File: config.mk
export PLATFORM = asap7
export DESIGN_NAME = hsv_core_issue_scoreboard_flat
export DESIGN_NICKNAME = d
export VERILOG_FILES = /design/src/rtl/hsv_core_pkg.sv /design/src/rtl/hsv_core_issue_scoreboard_if.sv /design/src/rtl/hsv_core_issue_scoreboard.sv /design/src/flat_wrapper.sv
export SDC_FILE = /design/constraint.sdc
export NUM_CORES = 1
export LEC_CHECK = 0
export BUFFER_PORTS_ARGS = -buffer_cell BUFx2_ASAP7_75t_R
export CAP_MARGIN = 20
export CELL_PAD_IN_SITES_DETAIL_PLACEMENT = 0
export CELL_PAD_IN_SITES_GLOBAL_PLACEMENT = 1
export CORE_ASPECT_RATIO = 0.8
export CORE_MARGIN = 1
export CORE_UTILIZATION = 34
export CORNER = BC
export DETAILED_ROUTE_END_ITERATION = 7
export PLACE_DENSITY_LB_ADDON = 0.1
export SETUP_SLACK_MARGIN = 40.0
export SYNTH_ARGS = -nofsm -noshare
export SYNTH_HDL_FRONTEND = slang
export SYNTH_SLANG_ARGS = --single-unit
File: constraint.sdc
# times in ps, capacitances in fF
create_clock -name clk_core -period 340 [get_ports clk_core]
set_clock_uncertainty 10 [all_clocks]
set_input_delay 0 -clock clk_core [delete_from_list [all_inputs] [get_ports clk_core]]
set_output_delay 0 -clock clk_core [all_outputs]
set_load 3 [all_outputs]
File: src/rtl/hsv_core_pkg.sv
// hsv_core_pkg: shared core types; register masks cover x1..x31 (x0 never tracked).
package hsv_core_pkg;
  typedef logic [31:1] reg_mask;
  typedef enum logic {SB_RUN, SB_FLUSH} scoreboard_state_t;
endpackage

File: src/rtl/hsv_core_issue_scoreboard_if.sv
// hsv_core_issue_scoreboard_if: masking-stage / commit / flush signals of the issue scoreboard.
interface hsv_core_issue_scoreboard_if #(
  parameter int CW = 4
);
  logic flush_req, valid_i, ready_i, commit_valid_i, stall_o, issue_o;
  hsv_core_pkg::reg_mask mask_i, rd_mask_i, commit_rd_mask_i, busy_o;
  logic [CW-1:0] inflight_o;
  modport master (
    output flush_req, valid_i, mask_i, rd_mask_i, ready_i, commit_valid_i, commit_rd_mask_i,
    input stall_o, issue_o, busy_o, inflight_o
  );
  modport slave (
    input flush_req, valid_i, mask_i, rd_mask_i, ready_i, commit_valid_i, commit_rd_mask_i,
    output stall_o, issue_o, busy_o, inflight_o
  );
endinterface

File: src/rtl/hsv_core_issue_scoreboard.sv
// hsv_core_issue_scoreboard: register-hazard scoreboard, in-flight limiter and flush recovery.
// Define HSV_SCOREBOARD_BYPASS_EN to let a same-cycle commit release hazards and the full limit.
module hsv_core_issue_scoreboard
  import hsv_core_pkg::*;
#(
  parameter int MAX_INFLIGHT = 8,
  parameter int FLUSH_HOLD = 2
) (
  input logic clk_core,
  input logic rst_core_n,
  hsv_core_issue_scoreboard_if.slave sb
);
  localparam int CW = $clog2(MAX_INFLIGHT + 1);
  localparam int HW = FLUSH_HOLD > 1 ? $clog2(FLUSH_HOLD) : 1;
  scoreboard_state_t state_q, state_d;
  reg_mask busy_q, busy_d, clr, busy_eff;
  logic [CW-1:0] count_q, count_d;
  logic [HW-1:0] hold_q, hold_d;
  logic run, hazard, full, issue, dec;
  assign run = state_q == SB_RUN;
  assign clr = sb.commit_valid_i ? sb.commit_rd_mask_i : '0;
`ifdef HSV_SCOREBOARD_BYPASS_EN
  assign busy_eff = run ? busy_q & ~clr : busy_q;
  assign full = count_q == CW'(MAX_INFLIGHT) && !sb.commit_valid_i;
`else
  assign busy_eff = busy_q;
  assign full = count_q == CW'(MAX_INFLIGHT);
`endif
  assign hazard = |(sb.mask_i & busy_eff);
  assign issue = sb.valid_i & sb.ready_i & ~hazard & ~full & run & ~sb.flush_req;
  // a commit with nothing outstanding must not wrap the counter
  assign dec = sb.commit_valid_i && count_q != '0;
  assign sb.issue_o = issue;
  assign sb.stall_o = (sb.valid_i & ~issue) | ~run;
  assign sb.busy_o = busy_q;
  assign sb.inflight_o = count_q;
  always_comb begin
    state_d = state_q;
    busy_d = busy_q;
    count_d = count_q;
    hold_d = hold_q;
    if (sb.flush_req) begin
      state_d = SB_FLUSH;
      busy_d = '0;
      count_d = '0;
      hold_d = HW'(FLUSH_HOLD - 1);
    end else if (run) begin
      busy_d = (busy_q & ~clr) | (issue ? sb.rd_mask_i : '0);
      count_d = count_q + CW'(issue) - CW'(dec);
    end else if (hold_q == '0) begin
      state_d = SB_RUN;
    end else begin
      hold_d = hold_q - 1'b1;
    end
  end
  always_ff @(posedge clk_core) begin
    if (!rst_core_n) begin
      state_q <= SB_RUN;
      busy_q <= '0;
      count_q <= '0;
      hold_q <= '0;
    end else begin
      state_q <= state_d;
      busy_q <= busy_d;
      count_q <= count_d;
      hold_q <= hold_d;
    end
  end
endmodule

File: src/flat_wrapper.sv
// flat-port wrapper written by rule: the top's interface ports become plain ports
module hsv_core_issue_scoreboard_flat import hsv_core_pkg::*;
#(
  parameter int MAX_INFLIGHT = 8,
  parameter int FLUSH_HOLD = 2
)
  (clk_core, rst_core_n, sb_flush_req, sb_valid_i, sb_mask_i, sb_rd_mask_i, sb_ready_i, sb_commit_valid_i, sb_commit_rd_mask_i, sb_stall_o, sb_issue_o, sb_busy_o, sb_inflight_o);
  hsv_core_issue_scoreboard_if #(.CW(4)) sb_i ();
  input logic clk_core;
  input logic rst_core_n;
  input wire logic [$bits(sb_i.flush_req)-1:0] sb_flush_req;
  input wire logic [$bits(sb_i.valid_i)-1:0] sb_valid_i;
  input wire logic [$bits(sb_i.mask_i)-1:0] sb_mask_i;
  input wire logic [$bits(sb_i.rd_mask_i)-1:0] sb_rd_mask_i;
  input wire logic [$bits(sb_i.ready_i)-1:0] sb_ready_i;
  input wire logic [$bits(sb_i.commit_valid_i)-1:0] sb_commit_valid_i;
  input wire logic [$bits(sb_i.commit_rd_mask_i)-1:0] sb_commit_rd_mask_i;
  output wire logic [$bits(sb_i.stall_o)-1:0] sb_stall_o;
  output wire logic [$bits(sb_i.issue_o)-1:0] sb_issue_o;
  output wire logic [$bits(sb_i.busy_o)-1:0] sb_busy_o;
  output wire logic [$bits(sb_i.inflight_o)-1:0] sb_inflight_o;
  assign sb_i.flush_req = sb_flush_req;
  assign sb_i.valid_i = sb_valid_i;
  assign sb_i.mask_i = sb_mask_i;
  assign sb_i.rd_mask_i = sb_rd_mask_i;
  assign sb_i.ready_i = sb_ready_i;
  assign sb_i.commit_valid_i = sb_commit_valid_i;
  assign sb_i.commit_rd_mask_i = sb_commit_rd_mask_i;
  assign sb_stall_o = sb_i.stall_o;
  assign sb_issue_o = sb_i.issue_o;
  assign sb_busy_o = sb_i.busy_o;
  assign sb_inflight_o = sb_i.inflight_o;
  hsv_core_issue_scoreboard #(.MAX_INFLIGHT(MAX_INFLIGHT), .FLUSH_HOLD(FLUSH_HOLD)) u_core (.clk_core(clk_core), .rst_core_n(rst_core_n), .sb(sb_i));
endmodule
==> results.md, run 1 <==
Outcome:
- The flow ran to the end, and the final reports show no timing, DRC or antenna violations.

Power and ir drop:
- The internal power contribution is 0.2696 mW.
- The proportion of power drawn by flip-flops and latches is 46.1%.
- In this run the power spent charging and discharging nets is 0.09984 mW.
- Combinational logic burns 26.6% of the power.
- The clock network is responsible for 27.4% of the overall power.
- The analysis attributes to cell leakage a power of 36.03 nW.
- Across the VDD grid, the largest voltage drop is 0.002856 V.
- For this design the ratio of total power to cell area is 6882 nW/µm².
- Net switching is 27.02% of the power.

Floorplan:
- The die covers 138.8 µm².
- The total number of placement rows is 32.
- The die is 12.92 µm wide.
- In this run the count of I/O pins placed on the die edge is 136.
- In this run the vertical extent of the chip is 10.74 µm.
- The area of the core is 93.78 µm².
- The starting density of the core is 34.61%.

Placed design:
- Prior to clock tree synthesis, the placed netlist has a worst setup slack of 49.44 ps.
- The placement-stage cell area is 43.14 µm².
- The detailed-placement wirelength estimate is 767.5 µm.
- The congestion estimate from routability-driven global placement came to 0.5643.
- Port buffering added 135 buffers.

GRT:
- Entering global routing, the biggest net connects 35 pins.
- The total overflow reported by the global router is 0.
- The global-route total usage across every layer is 9.183%.
- The first global-routing pass estimated 1597 µm of wire.
- The number of global-route vias before repair is 3513.

Worst setup path:
- The biggest fanout along the worst timing path is 5.
- The kind of cell with the highest combined delay along the critical path is simple AND/OR/NAND/NOR gates.
- Data arrives at the worst endpoint at 312 ps.
- The category of the critical setup timing path is reg2reg.
- STA classifies the critical path startpoint as a flip-flop.
- The startpoint identified for the worst register-to-register timing path is u_core.sb.inflight_o[2].
- The worst path required time is 365 ps.
- The number of buffers and inverters on the critical path is 0.
- The longest individual stage delay on the worst path is 49 ps.
- The number of cells traversed by the worst register-to-register path is 11.
- The capturing element type of the critical path is a flip-flop.
- The worst-path cell with the longest stage delay is DFFHQNx1.
- The most critical setup path has its startpoint at u_core.sb.inflight_o[2].
- In this run the register-to-register setup slack is 54 ps.
- The critical register-to-register path endpoint is u_core.sb.inflight_o[2].
- The critical path goes through AND3x1 > AND2x2 > AOI211x1 > AND4x1 > AND4x1 > NOR2x1 > OAI21x1 > FAx1 > XOR2x2 > AND3x1 > OA21x2.

Finish:
- In the final layout, the multi-input gates occupy 18.17 µm².
- The area growth from synthesis to layout is 65.41%.
- The library cell used most frequently in the layout, excluding fill and tap cells, is BUFx2.
- The number of antenna diodes in the final layout is 0.
- The fraction of final layout cells sized beyond drive strength 1 is 65.48%.
- In the layout the commonest cells are 271 x BUFx2, 41 x AND2x2, 37 x DFFHQNx1, 35 x AO21x1, 34 x AOI21x1.
- The number of nets in the finished design is 633.
- After routing the design area is 53.68 µm².
- After filler insertion, the fill cell instance count of the layout stands at 595.
- The area taken by flip-flops and latches is 10.79 µm².

Hold path:
- The worst hold path startpoint is sb_commit_rd_mask_i[10].
- The worst hold path terminates at u_core.sb.busy_o[10].
- The worst min-delay path category is in2reg.
- The count of cells along the worst hold path is 6.

Timing:
- In the finished design, the share of the clock period the worst path needs comes to 84.25%.
- Static timing analysis puts the maximum clock frequency at 3.491 GHz.
- The slew at the pin closest to its max-slew limit is 136.3 ps.
- Setup repair after global routing left no endpoint under its margin.
- The max-slew violation total from the final report is 0.
- The number of failing hold endpoints at the final stage was 0.
- The worst pin sits at a relative slew slack of 57.42%.
- In the post-route analysis, the smallest setup slack over all paths is 53.54 ps.
- The final-layout worst hold slack is 0.9252 ps.
- Setup violations remaining at the end of the flow were counted as 0.
- The final setup TNS is 0 ps.
- The time the final worst path needs with I/O delays and setup is 286.5 ps.

Route:
- After detailed routing, the number of vias per cell comes to 5.834.
- The number of detailed-route iterations in the first pass is 3.
- Dividing the detail-routed wire length by the instance count gives 1.744 µm.
- In this run, the number of DRC markers left after iteration 0 of detailed routing was 43.
- Wires add up to 1041 µm.
- Once detail routing completed, the nets flagged for antenna violations numbered 0.
- The via total after detailed routing is 3483.
- After detailed routing, the number of remaining DRC violations is 0.

Synthesis:
- Summing the areas of all fa, ha and maj instances in the mapped netlist gives 0.6289% of the synthesized area.
- Of the total synthesized cell area, the portion taken by XOR and XNOR cells is 0.4942%.
- By area, the combinational part of the netlist is dominated by compound AO/OA/AOI/OAI gates.
- The post-synthesis area per instance is 0.1229 µm².
- Of the total synthesized cell area, the portion taken by AND, OR, NAND and NOR gates is 20.49%.
- The synthesized instance count is 264.
- The synthesized netlist occupies a cell area of 32.46 µm².
- The synthesized netlist contains 30 unique library cells.
- In this run, synthesis produced a sequential element count of 37.
- The post-synthesis net count is 364.
- The synthesized netlist devotes 34.37% of its cell area to compound gates.
- The share of the yosys chip area belonging to registers is 33.24%.
- The number of warnings reported in the yosys synthesis log is 1.

Clock network:
- The source-to-sink clock delay at the later pin of the worst-skew pair is 42 ps.
- The H-tree was split into 2 levels.
- The clock root buffer is BUFx4.
- No sink is reached through more buffers than the 2 on the longest clock path.
- The clock sink count is 37.
- The number of buffers inserted during clock tree synthesis is 5.
- In this run the post-CTS setup repair buffer count came out at 0.
- Post-CTS repair changed the size of 0 cells.
- Clock-pin slew was measured on the worst setup and hold paths at 18 ps.
- TritonCTS built the clock tree.

Flow run:
- The total of max-cap violations is 0.
==> area by class of cell <==
class	count	area share, %
clock buffers	7	1.304
inverters	43	4.128
flip-flops and latches	37	20.10
well taps	64	3.476
repair buffers	273	37.15
multi-input cells	173	33.84
==> metrics by stage <==
stage | instances | total power [mW] | util [%]
floorplan | 264 | 0.2150 | -
global placement | 455 | 0.2489 | 46.00
detailed placement | 455 | 0.2490 | 46.00
CTS | 563 | 0.3647 | 54.60
global route | 597 | 0.3797 | 57.25
finish | 597 | 0.3695 | 57.25
==> Yosys cell counts (all sizes together) <==
master | number | area share (%)
AND2 | 41 | 11
BUF | 11 | 4.0
AND5 | 2 | 0.72
OA31 | 1 | 0.67
AO222 | 1 | 0.54
AND4 | 7 | 2.2
AO22 | 9 | 3.6
XOR2 | 1 | 0.49
AOI211 | 3 | 1.6
AO21 | 35 | 9.4
NAND2 | 9 | 2.4
OA21 | 1 | 0.31
AOI22 | 9 | 4.0
OR5 | 2 | 0.72
OAI21 | 2 | 0.72
DFFHQN | 37 | 33
FA | 1 | 0.63
INV | 43 | 6.8
NOR2 | 5 | 1.3
AO221 | 1 | 0.45
AOI21 | 34 | 12
OR4 | 2 | 0.63
OR3 | 1 | 0.27
OA211 | 2 | 0.72
AND3 | 4 | 1.1
==> power by group through the flow <==
stage / Sequential [mW] / Combinational (mW) / Clock [mW]
5_1_grt: 0.170 / 0.103 / 0.107
4_1_cts: 0.170 / 0.0919 / 0.103
6_report: 0.170 / 0.0982 / 0.101
2_1_floorplan: 0.176 / 0.0389 / 0
3_5_place_dp: 0.176 / 0.0727 / 0
3_3_place_gp: 0.176 / 0.0727 / 0
==> how the worst max path moves through the flow <==
| stage | slack [ps] | endpoint | depth (start not counted) |
|---|---|---|---|
| after floorplan | 39 | u_core.sb.inflight_o[2] | 13 |
| after global placement | 52 | u_core.sb.inflight_o[2] | 11 |
| after detailed placement | 49 | u_core.sb.inflight_o[2] | 11 |
| after CTS | 54 | u_core.sb.inflight_o[2] | 11 |
| after global routing | 44 | u_core.sb.inflight_o[2] | 11 |
| final | 54 | u_core.sb.inflight_o[2] | 11 |
==> tightest hold or removal path, stage by stage <==
cell and delay [ps]:
BUFx2 10, AOI21x1 6, AO21x1 12, BUFx2 12, AND2x2 12, BUFx2 12
==> metal layers <==
metal  track usage (%)  wire [µm]  up-vias
M7                   0          0        -
M6                   0          0        0
M5               3.741         68        0
M4               4.977        134       70
M3               16.95        441      211
M2               19.53        396     1768
M1                   -          -     1434
==> kinds of logic (layout without fill, tap and decap cells) <==
kind of cell	after synthesis	after routing
fa+ha+maj	1	1
flops	37	37
simple gates	73	73
compound gates	98	98
buf+inv	54	323
xor+xnor	1	1
==> what timing repair did <==
| item | CTS | global route |
|---|---|---|
| endpoints found under the setup margin | 0 | 0 |
| hold endpoints to repair | 35 | 9 |
| hold buffers | 101 | 34 |
==> sequential cells by signal, summed over array words and instances, names as in the netlist <==
signal / cells
u_core.sb.inflight_o: 4
u_core.state_q: 1
u_core.hold_q: 1
u_core.sb.busy_o: 31
Power figures use the tool's default switching activity.
==> inputs of run 2 (changes only) <==
--- a/config.mk
+++ b/config.mk
@@ -11,7 +11,7 @@
 export CELL_PAD_IN_SITES_GLOBAL_PLACEMENT = 1
 export CORE_ASPECT_RATIO = 0.8
 export CORE_MARGIN = 1
-export CORE_UTILIZATION = 34
+export CORE_UTILIZATION = 31
 export CORNER = BC
 export DETAILED_ROUTE_END_ITERATION = 7
 export PLACE_DENSITY_LB_ADDON = 0.1
==> constraint.sdc (replaced) <==
# times in ps, capacitances in fF
create_clock -name clk_core -period 240 [get_ports clk_core]
set_clock_uncertainty 10 [all_clocks]
set_input_delay 0 -clock clk_core [delete_from_list [all_inputs] [get_ports clk_core]]
set_output_delay 0 -clock clk_core [all_outputs]
set_load 3 [all_outputs]
==> run 2 against run 1 <==
  * The run now ends with hold timing, setup timing unresolved
  * Die area grew 8.0%
  * Utilization rose by 7.0 points
  * Register-to-register slack got worse by 83 ps
  * Non-clock buffer count grew 122
  * First-iteration DRC count rose by 58%
  * Via count up 18%
  * Flip-flop and latch count stayed put
  * Sequential power grew 41%
  * Maximum frequency grew 6.3%
  * Largest cell class unchanged
==> results.md, run 2 (same netlist as run 1, synthesis figures left out) <==
GRT:
- The total overflow reported by the global router was 0 (unchanged).
- The largest net degree at the start of global routing was 35 (unchanged).
- The first-pass GRT wire length is 1738 µm (was 1597 µm).
- The number of global-route vias before repair is 3769 (was 3513).
- The global-route total usage across every layer was 9.455% (was 9.183%).

Power and ir drop:
- The leakage component of the power is 48.38 nW (was 36.03 nW).
- The power density over cell area was 8820 nW/µm² (was 6882 nW/µm²).
- The proportion of power drawn by flip-flops and latches was 41.8% (was 46.1%).
- The logic gate share of total power was 33.5% (was 26.6%).
- The power after layout is 0.5751 mW (was 0.3695 mW).
- The power dissipated by switching net loads is 0.1540 mW (was 0.09984 mW).
- The internal power contribution is 0.4211 mW (was 0.2696 mW).
- The highest ir drop seen on vdd is 0.002750 V (was 0.002856 V).
- The fraction of power consumed by the clock network is 24.7% (was 27.4%).
- The share of total power consumed by net switching is 26.77% (was 27.02%).

Timing:
- The setup slack of the critical path after layout is -29.60 ps (was 53.54 ps).
- Unrepaired setup endpoints after global routing: yes (was no).
- The count of final setup violators is 22 (was 0).
- The time the final worst path needs with I/O delays and setup is 269.6 ps (was 286.5 ps).
- The max-slew violation total from the final report is 0 (unchanged).
- The maximum clock frequency is 3.709 GHz (was 3.491 GHz).
- The number of failing hold endpoints at the final stage is 1 (was 0).
- The post-route clock period utilization is 112.3% (was 84.25%).
- The slew at the pin closest to its max-slew limit came to 92.67 ps (was 136.3 ps).
- The worst-case headroom to the max-slew limit is 71.04% (was 57.42%).
- The final-layout worst hold slack is -0.01175 ps (was 0.9252 ps).

Placed design:
- The count of buffers inserted at the top-level ports was 135 (unchanged).
- The placement-stage cell area came to 48.39 µm² (was 43.14 µm²).
- The detailed-placement wirelength estimate is 850.8 µm (was 767.5 µm).
- The routability congestion estimate from global placement is 0.5701 (was 0.5643).

Clock network:
- The source-to-sink clock delay at the later pin of the worst-skew pair was 42 ps (about the same).
- The clock sink count is 37 (unchanged).
- The maximum buffer depth of the clock tree is 2 (unchanged).
- The number of buffers inserted during clock tree synthesis is 5 (unchanged).
- The number of H-tree branching levels is 2 (unchanged).
- The clock slew seen by the registers of the worst setup and hold paths is 16 ps (was 18 ps).
- The clock root buffer is BUFx4 (unchanged).
- The CTS tree is built (unchanged).

Worst setup path:
- The biggest fanout along the worst timing path was 4 (was 5).
- The worst-path cell with the longest stage delay is DFFHQNx1 (unchanged).
- The buffers plus inverters on the worst setup path is 1 (was 0).
- The cell type group with the largest total delay on the critical path is simple AND/OR/NAND/NOR gates (unchanged).
- Sequence of cells on the critical path: INVx2 > AO22x2 > OR5x1 > NOR2x1 > AND4x2 > AND2x4 > OAI21x1 > FAx1 > XOR2x2 > AND3x1 > OA21x2 (was AND3x1 > AND2x2 > AOI211x1 > AND4x1 > AND4x1 > NOR2x1 > OAI21x1 > FAx1 > XOR2x2 > AND3x1 > OA21x2).
- The longest individual stage delay on the worst path is 43 ps (was 49 ps).
- The critical register-to-register path endpoint is u_core.sb.inflight_o[2] (unchanged).
- The launch point of the worst path is u_core.sb.busy_o[15] (was u_core.sb.inflight_o[2]).
- The startpoint of the most critical register-to-register path is u_core.sb.busy_o[15] (was u_core.sb.inflight_o[2]).
- The number of cells traversed by the worst register-to-register path is 11 (unchanged).
- The slack of the worst reg-to-reg path is -30 ps (was 54 ps).
- The category of the critical setup timing path is reg2reg (unchanged).
- The critical path launch point type is a flip-flop (unchanged).
- The worst path required time is 265 ps (was 365 ps).
- The capturing element type of the critical path is a flip-flop (unchanged).
- The critical path arrival is 294 ps (was 312 ps).

Route:
- The number of detailed-route iterations in the first pass is 4 (was 3).
- The count of nets left with antenna violations after detail routing is 0 (unchanged).
- The average wire per cell in the routed design is 1.739 µm (was 1.744 µm).
- The M4 layer wire length in the routed design came to 150 µm (was 134 µm).
- The vias per cell is 5.703 (was 5.834).
- The DRC violations left is 0 (unchanged).
- The final wirelength is 1254 µm (was 1041 µm).
- The via total after detailed routing is 4112 (was 3483).
- The number of DRC markers after the initial detailed-route iteration is 68 (was 43).
- The routed length on M3 was 555 µm (was 441 µm).
- The M2 routed wirelength after detailed routing is 465 µm (was 396 µm).

Floorplan:
- The die area is 149.9 µm² (was 138.8 µm²).
- The starting density of the core came to 31.97% (was 34.61%).
- The total number of placement rows was 33 (was 32).
- The die boundary height is 11.15 µm (was 10.74 µm).
- The number of top-level pins came to 136 (unchanged).
- The horizontal extent of the die is 13.44 µm (was 12.92 µm).
- The area of the core is 101.5 µm² (was 93.78 µm²).

Outcome:
- The final reports fail on hold timing, setup timing.
- Result of the run: complete, but fails checks (was completed).

Finish:
- The fraction of final layout cells sized beyond drive strength 1 came to 72.82% (was 65.48%).
- The count of inserted antenna diode cells is 0 (unchanged).
- The final design area excluding fillers is 65.20 µm² (was 53.68 µm²).
- The total of fill cells in the finished design came to 563 (was 595).
- The most common library cell in the layout ignoring fill and taps is BUFx2 (unchanged).
- The number of nets in the finished design is 755 (was 633).
- The number of flip-flops in the largest register is 31 (unchanged).
- The area growth from synthesis to layout came to 100.9% (was 65.41%).
- Commonest cells after routing, fill and taps aside: 318 x BUFx2, 63 x BUFx3, 39 x AND2x2, 37 x DFFHQNx1, 35 x AO21x1 (was 271 x BUFx2, 41 x AND2x2, 37 x DFFHQNx1, 35 x AO21x1, 34 x AOI21x1).
- The area of combinational cells with multiple inputs came to 18.40 µm² (was 18.17 µm²).
- The area taken by flip-flops and latches is 10.79 µm² (unchanged).

Hold path:
- The count of cells along the worst hold path is 6 (unchanged).
- The destination of the worst hold path is u_core.sb.busy_o[14] (was u_core.sb.busy_o[10]).
- The worst hold path startpoint is sb_commit_rd_mask_i[14] (was sb_commit_rd_mask_i[10]).
- The worst min-delay path category is in2reg (unchanged).

Flow run:
- The total of max-cap violations came to 0 (unchanged).
-- run 2: cell count changes in the layout (fill, tap and decap cells not counted), sizes merged --
cell,delta
BUF,+122
-- run 2: per-layer routing --
metal / track usage, % / vias to the layer above / share of wire [%]
M3: 16.93 / 285 / 44
M2: 20.58 / 2073 / 37
M7: 0 / - / 0
M1: - / 1678 / -
M4: 4.632 / 76 / 12
M6: 0 / 0 / 0
M5: 4.476 / 0 / 6.5
-- run 2: layout make-up --
class	instances	share of cell area, %
inverter	43	3.421
clock buffer	7	1.073
multi-input combinational	173	28.22
sequential	37	16.55
tap	66	2.952
timing repair buffer	395	47.79
-- run 2: worst register-to-register path, stage by stage, from the launching register on --
cell	delay (ps)
DFFHQNx1	43
INVx2	8
AO22x2	19
OR5x1	34
NOR2x1	8
AND4x2	32
AND2x4	17
OAI21x1	8
FAx1	19
XOR2x2	31
AND3x1	18
OA21x2	15
-- run 2: stage by stage --
step,TNS [ps],util (%),setup slack (ps),instances
floorplan,-89.78,-,-60.39,264
global route,-397.5,64.23,-34.57,721
detailed placement,-62.00,47.67,-43.20,515
global placement,-54.29,47.67,-39.31,515
CTS,-115.8,58.18,-27.44,643
finish,-296.0,64.23,-29.60,721
-- run 2: power by group through the flow --
stage | combinational, mW | clock [mW] | sequential (mW)
global placement | 0.113 | 0 | 0.248
detailed placement | 0.114 | 0 | 0.248
CTS | 0.162 | 0.144 | 0.240
global route | 0.200 | 0.152 | 0.240
floorplan | 0.0555 | 0 | 0.249
finish | 0.193 | 0.142 | 0.240
-- run 2: how the worst max path moves through the flow --
stage | to | slack [ps] | cells past startpoint
2_1_floorplan | u_core.sb.inflight_o[2] | -60 | 13
3_3_place_gp | u_core.sb.inflight_o[2] | -39 | 11
3_5_place_dp | u_core.sb.inflight_o[2] | -43 | 11
4_1_cts | u_core.sb.inflight_o[2] | -27 | 11
5_1_grt | u_core.sb.inflight_o[2] | -35 | 11
6_report | u_core.sb.inflight_o[2] | -30 | 11
-- run 2: timing repair --
item / 4_1_cts / 5_1_grt
pin swaps: 7 / 3
hold buffers: 109 / 75
cloned: 4 / 0
setup endpoints to repair: 37 / 37
setup buffers: 8 / 3
hold endpoints to repair: 35 / 32
resized for setup: 30 / 9
==> inputs of run 3 (changes only) <==
--- a/config.mk
+++ b/config.mk
@@ -16,6 +16,7 @@
 export DETAILED_ROUTE_END_ITERATION = 7
 export PLACE_DENSITY_LB_ADDON = 0.1
 export SETUP_SLACK_MARGIN = 40.0
+export SKIP_CTS_REPAIR_TIMING = 1
 export SYNTH_ARGS = -nofsm -noshare
 export SYNTH_HDL_FRONTEND = slang
 export SYNTH_SLANG_ARGS = --single-unit
==> run 3 against run 2 <==
  * The flow still finishes with violations (hold timing, setup timing)
  * Via count decreased by 11%
  * Critical path type unchanged
  * Flip-flop and latch count unchanged
  * Largest power group unchanged
  * Worst hold slack got worse by 23 ps
==> results.md, run 3 (same netlist as run 1, synthesis figures left out) <==
Clock network:
- The number of buffers inserted during clock tree synthesis is 5 (unchanged).
- The clock slew seen by the registers of the worst setup and hold paths is 16 ps (about the same).
- The number of H-tree branching levels was 2 (unchanged).
- The clock root buffer was BUFx4 (unchanged).
- The source-to-sink clock delay at the later pin of the worst-skew pair is 42 ps (about the same).
- The clock sink count is 37 (unchanged).
- The maximum buffer depth of the clock tree is 2 (unchanged).
- The CTS tree is built (unchanged).

Route:
- The number of DRC markers after the initial detailed-route iteration came to 47 (was 68).
- The DRC violations left is 0 (unchanged).
- The number of detailed-route iterations in the first pass came to 2 (was 4).
- The final wirelength is 1097 µm (was 1254 µm).
- The count of nets left with antenna violations after detail routing is 0 (unchanged).
- The vias per cell is 5.778 (was 5.703).
- The average wire per cell in the routed design was 1.728 µm (was 1.739 µm).
- The via total after detailed routing was 3669 (was 4112).

Placed design:
- The count of buffers inserted at the top-level ports is 135 (unchanged).
- The placement-stage cell area is 48.39 µm² (unchanged).
- The detailed-placement wirelength estimate is 850.8 µm (unchanged).
- The post-placement cell count came to 515 (unchanged).
- The routability congestion estimate from global placement is 0.5701 (unchanged).

Finish:
- The area taken by flip-flops and latches is 10.79 µm² (unchanged).
- The total of fill cells in the finished design is 606 (was 563).
- The number of flip-flops in the largest register is 31 (unchanged).
- The most common library cell in the layout ignoring fill and taps is BUFx2 (unchanged).
- The final design area excluding fillers came to 57.61 µm² (was 65.20 µm²).
- The fraction of final layout cells sized beyond drive strength 1 is 68.37% (was 72.82%).
- The count of inserted antenna diode cells came to 0 (unchanged).
- The count of non-filler cells in the finished layout is 635 (was 721).
- The area of combinational cells with multiple inputs is 18.33 µm² (was 18.40 µm²).
- The number of nets in the finished design was 669 (was 755).
- Commonest cells after routing, fill and taps aside: 243 x BUFx2, 64 x BUFx3, 40 x AND2x2, 37 x DFFHQNx1, 35 x AO21x1 (was 318 x BUFx2, 63 x BUFx3, 39 x AND2x2, 37 x DFFHQNx1, 35 x AO21x1).
- The area growth from synthesis to layout is 77.49% (was 100.9%).
- The core occupancy in the finished layout is 56.74% (was 64.23%).

Timing:
- The count of final setup violators is 4 (was 22).
- The worst-case headroom to the max-slew limit is 71.93% (was 71.04%).
- The final-layout worst hold slack was -23.28 ps (was -0.01175 ps).
- The slew at the pin closest to its max-slew limit came to 89.81 ps (was 92.67 ps).
- The maximum clock frequency is 3.715 GHz (was 3.709 GHz).
- The post-route clock period utilization is 112.2% (was 112.3%).
- The max-slew violation total from the final report is 0 (unchanged).
- The setup slack of the critical path after layout is -29.17 ps (was -29.60 ps).
- The number of failing hold endpoints at the final stage is 32 (was 1).
- The time the final worst path needs with I/O delays and setup came to 269.2 ps (was 269.6 ps).
- Unrepaired setup endpoints after global routing: yes (unchanged).

Hold path:
- The worst min-delay path category is in2reg (unchanged).
- The worst hold path startpoint is sb_commit_rd_mask_i[26] (was sb_commit_rd_mask_i[14]).

Floorplan:
- The die boundary height is 11.15 µm (unchanged).
- The total number of placement rows came to 33 (unchanged).
- The horizontal extent of the die is 13.44 µm (unchanged).
- The starting density of the core was 31.97% (unchanged).
- The area of the core was 101.5 µm² (unchanged).
- The die area is 149.9 µm² (unchanged).
- The number of top-level pins is 136 (unchanged).

Power and ir drop:
- The leakage component of the power is 42.24 nW (was 48.38 nW).
- The power density over cell area is 9301 nW/µm² (was 8820 nW/µm²).
- The highest ir drop seen on vdd came to 0.002661 V (was 0.002750 V).

Worst setup path:
- The worst path required time was 265 ps (about the same).
- The capturing element type of the critical path was a flip-flop (unchanged).
- The startpoint of the most critical register-to-register path is u_core.sb.busy_o[15] (unchanged).
- The biggest fanout along the worst timing path is 4 (unchanged).
- The critical path launch point type was a flip-flop (unchanged).
- The launch point of the worst path is u_core.sb.busy_o[15] (unchanged).
- The category of the critical setup timing path was reg2reg (unchanged).
- The critical path arrival is 294 ps (about the same).

GRT:
- The number of global-route vias before repair came to 3119 (was 3769).
- The largest net degree at the start of global routing is 35 (unchanged).
- The first-pass GRT wire length was 1497 µm (was 1738 µm).
- The global-route total usage across every layer is 8.219% (was 9.455%).
- The total overflow reported by the global router is 0 (unchanged).

Outcome:
- Violated checks: hold timing, setup timing (unchanged).
- Result of the run: complete, but fails checks (unchanged).

Flow run:
- The total of max-cap violations came to 0 (unchanged).
[run 3: worst paths after layout]
| path | cells after the start | slack [ps] | endpoint |
|---|---|---|---|
| setup / recovery | 11 | -29 | u_core.sb.inflight_o[2] |
| hold / removal | 4 | -23 | u_core.sb.busy_o[26] |
| setup reg to reg | 11 | -29 | u_core.sb.inflight_o[2] |
| hold reg to reg | 3 | 50 | u_core.sb.inflight_o[0] |
[run 3: layer usage]
metal  up-vias  track usage [%]  routed length (µm)
M4          76            5.194                 129
M1        1506                -                   -
M2        1852            18.45                 441
M3         235            13.22                 447
M7           -                0                   0
M6           0                0                   0
M5           0            4.023                  79
[run 3: where the power goes]
group | internal, mW | switching (mW) | total, mW
combinational | 0.0897 | 0.0644 | 0.154
clock | 0.0653 | 0.0762 | 0.142
sequential | 0.238 | 0.00256 | 0.240
total | 0.393 | 0.143 | 0.536
[run 3: area by class of cell]
cell class              instances  area share, %
inverters                      43          3.847
repair buffers                309          41.05
multi-input cells             173          31.81
well taps                      66          3.341
clock buffers                   7          1.215
flip-flops and latches         37          18.73
[run 3: critical path, cell delays in order (launching register included)]
cell	delay [ps]
DFFHQNx1	43
INVx2	8
AO22x2	19
OR5x1	34
NOR2x1	8
AND4x2	32
AND2x4	16
OAI21x1	8
FAx1	19
XOR2x2	30
AND3x1	18
OA21x2	15
[run 3: metrics by stage]
stage               setup TNS (ps)  setup slack (ps)  total power, mW
finish                      -66.07            -29.17           0.5358
global route                -89.30            -33.45           0.5526
CTS                         -92.17            -39.87           0.4987
detailed placement          -62.00            -43.20           0.3624
global placement            -54.29            -39.31           0.3619
floorplan                   -89.78            -60.39           0.3049
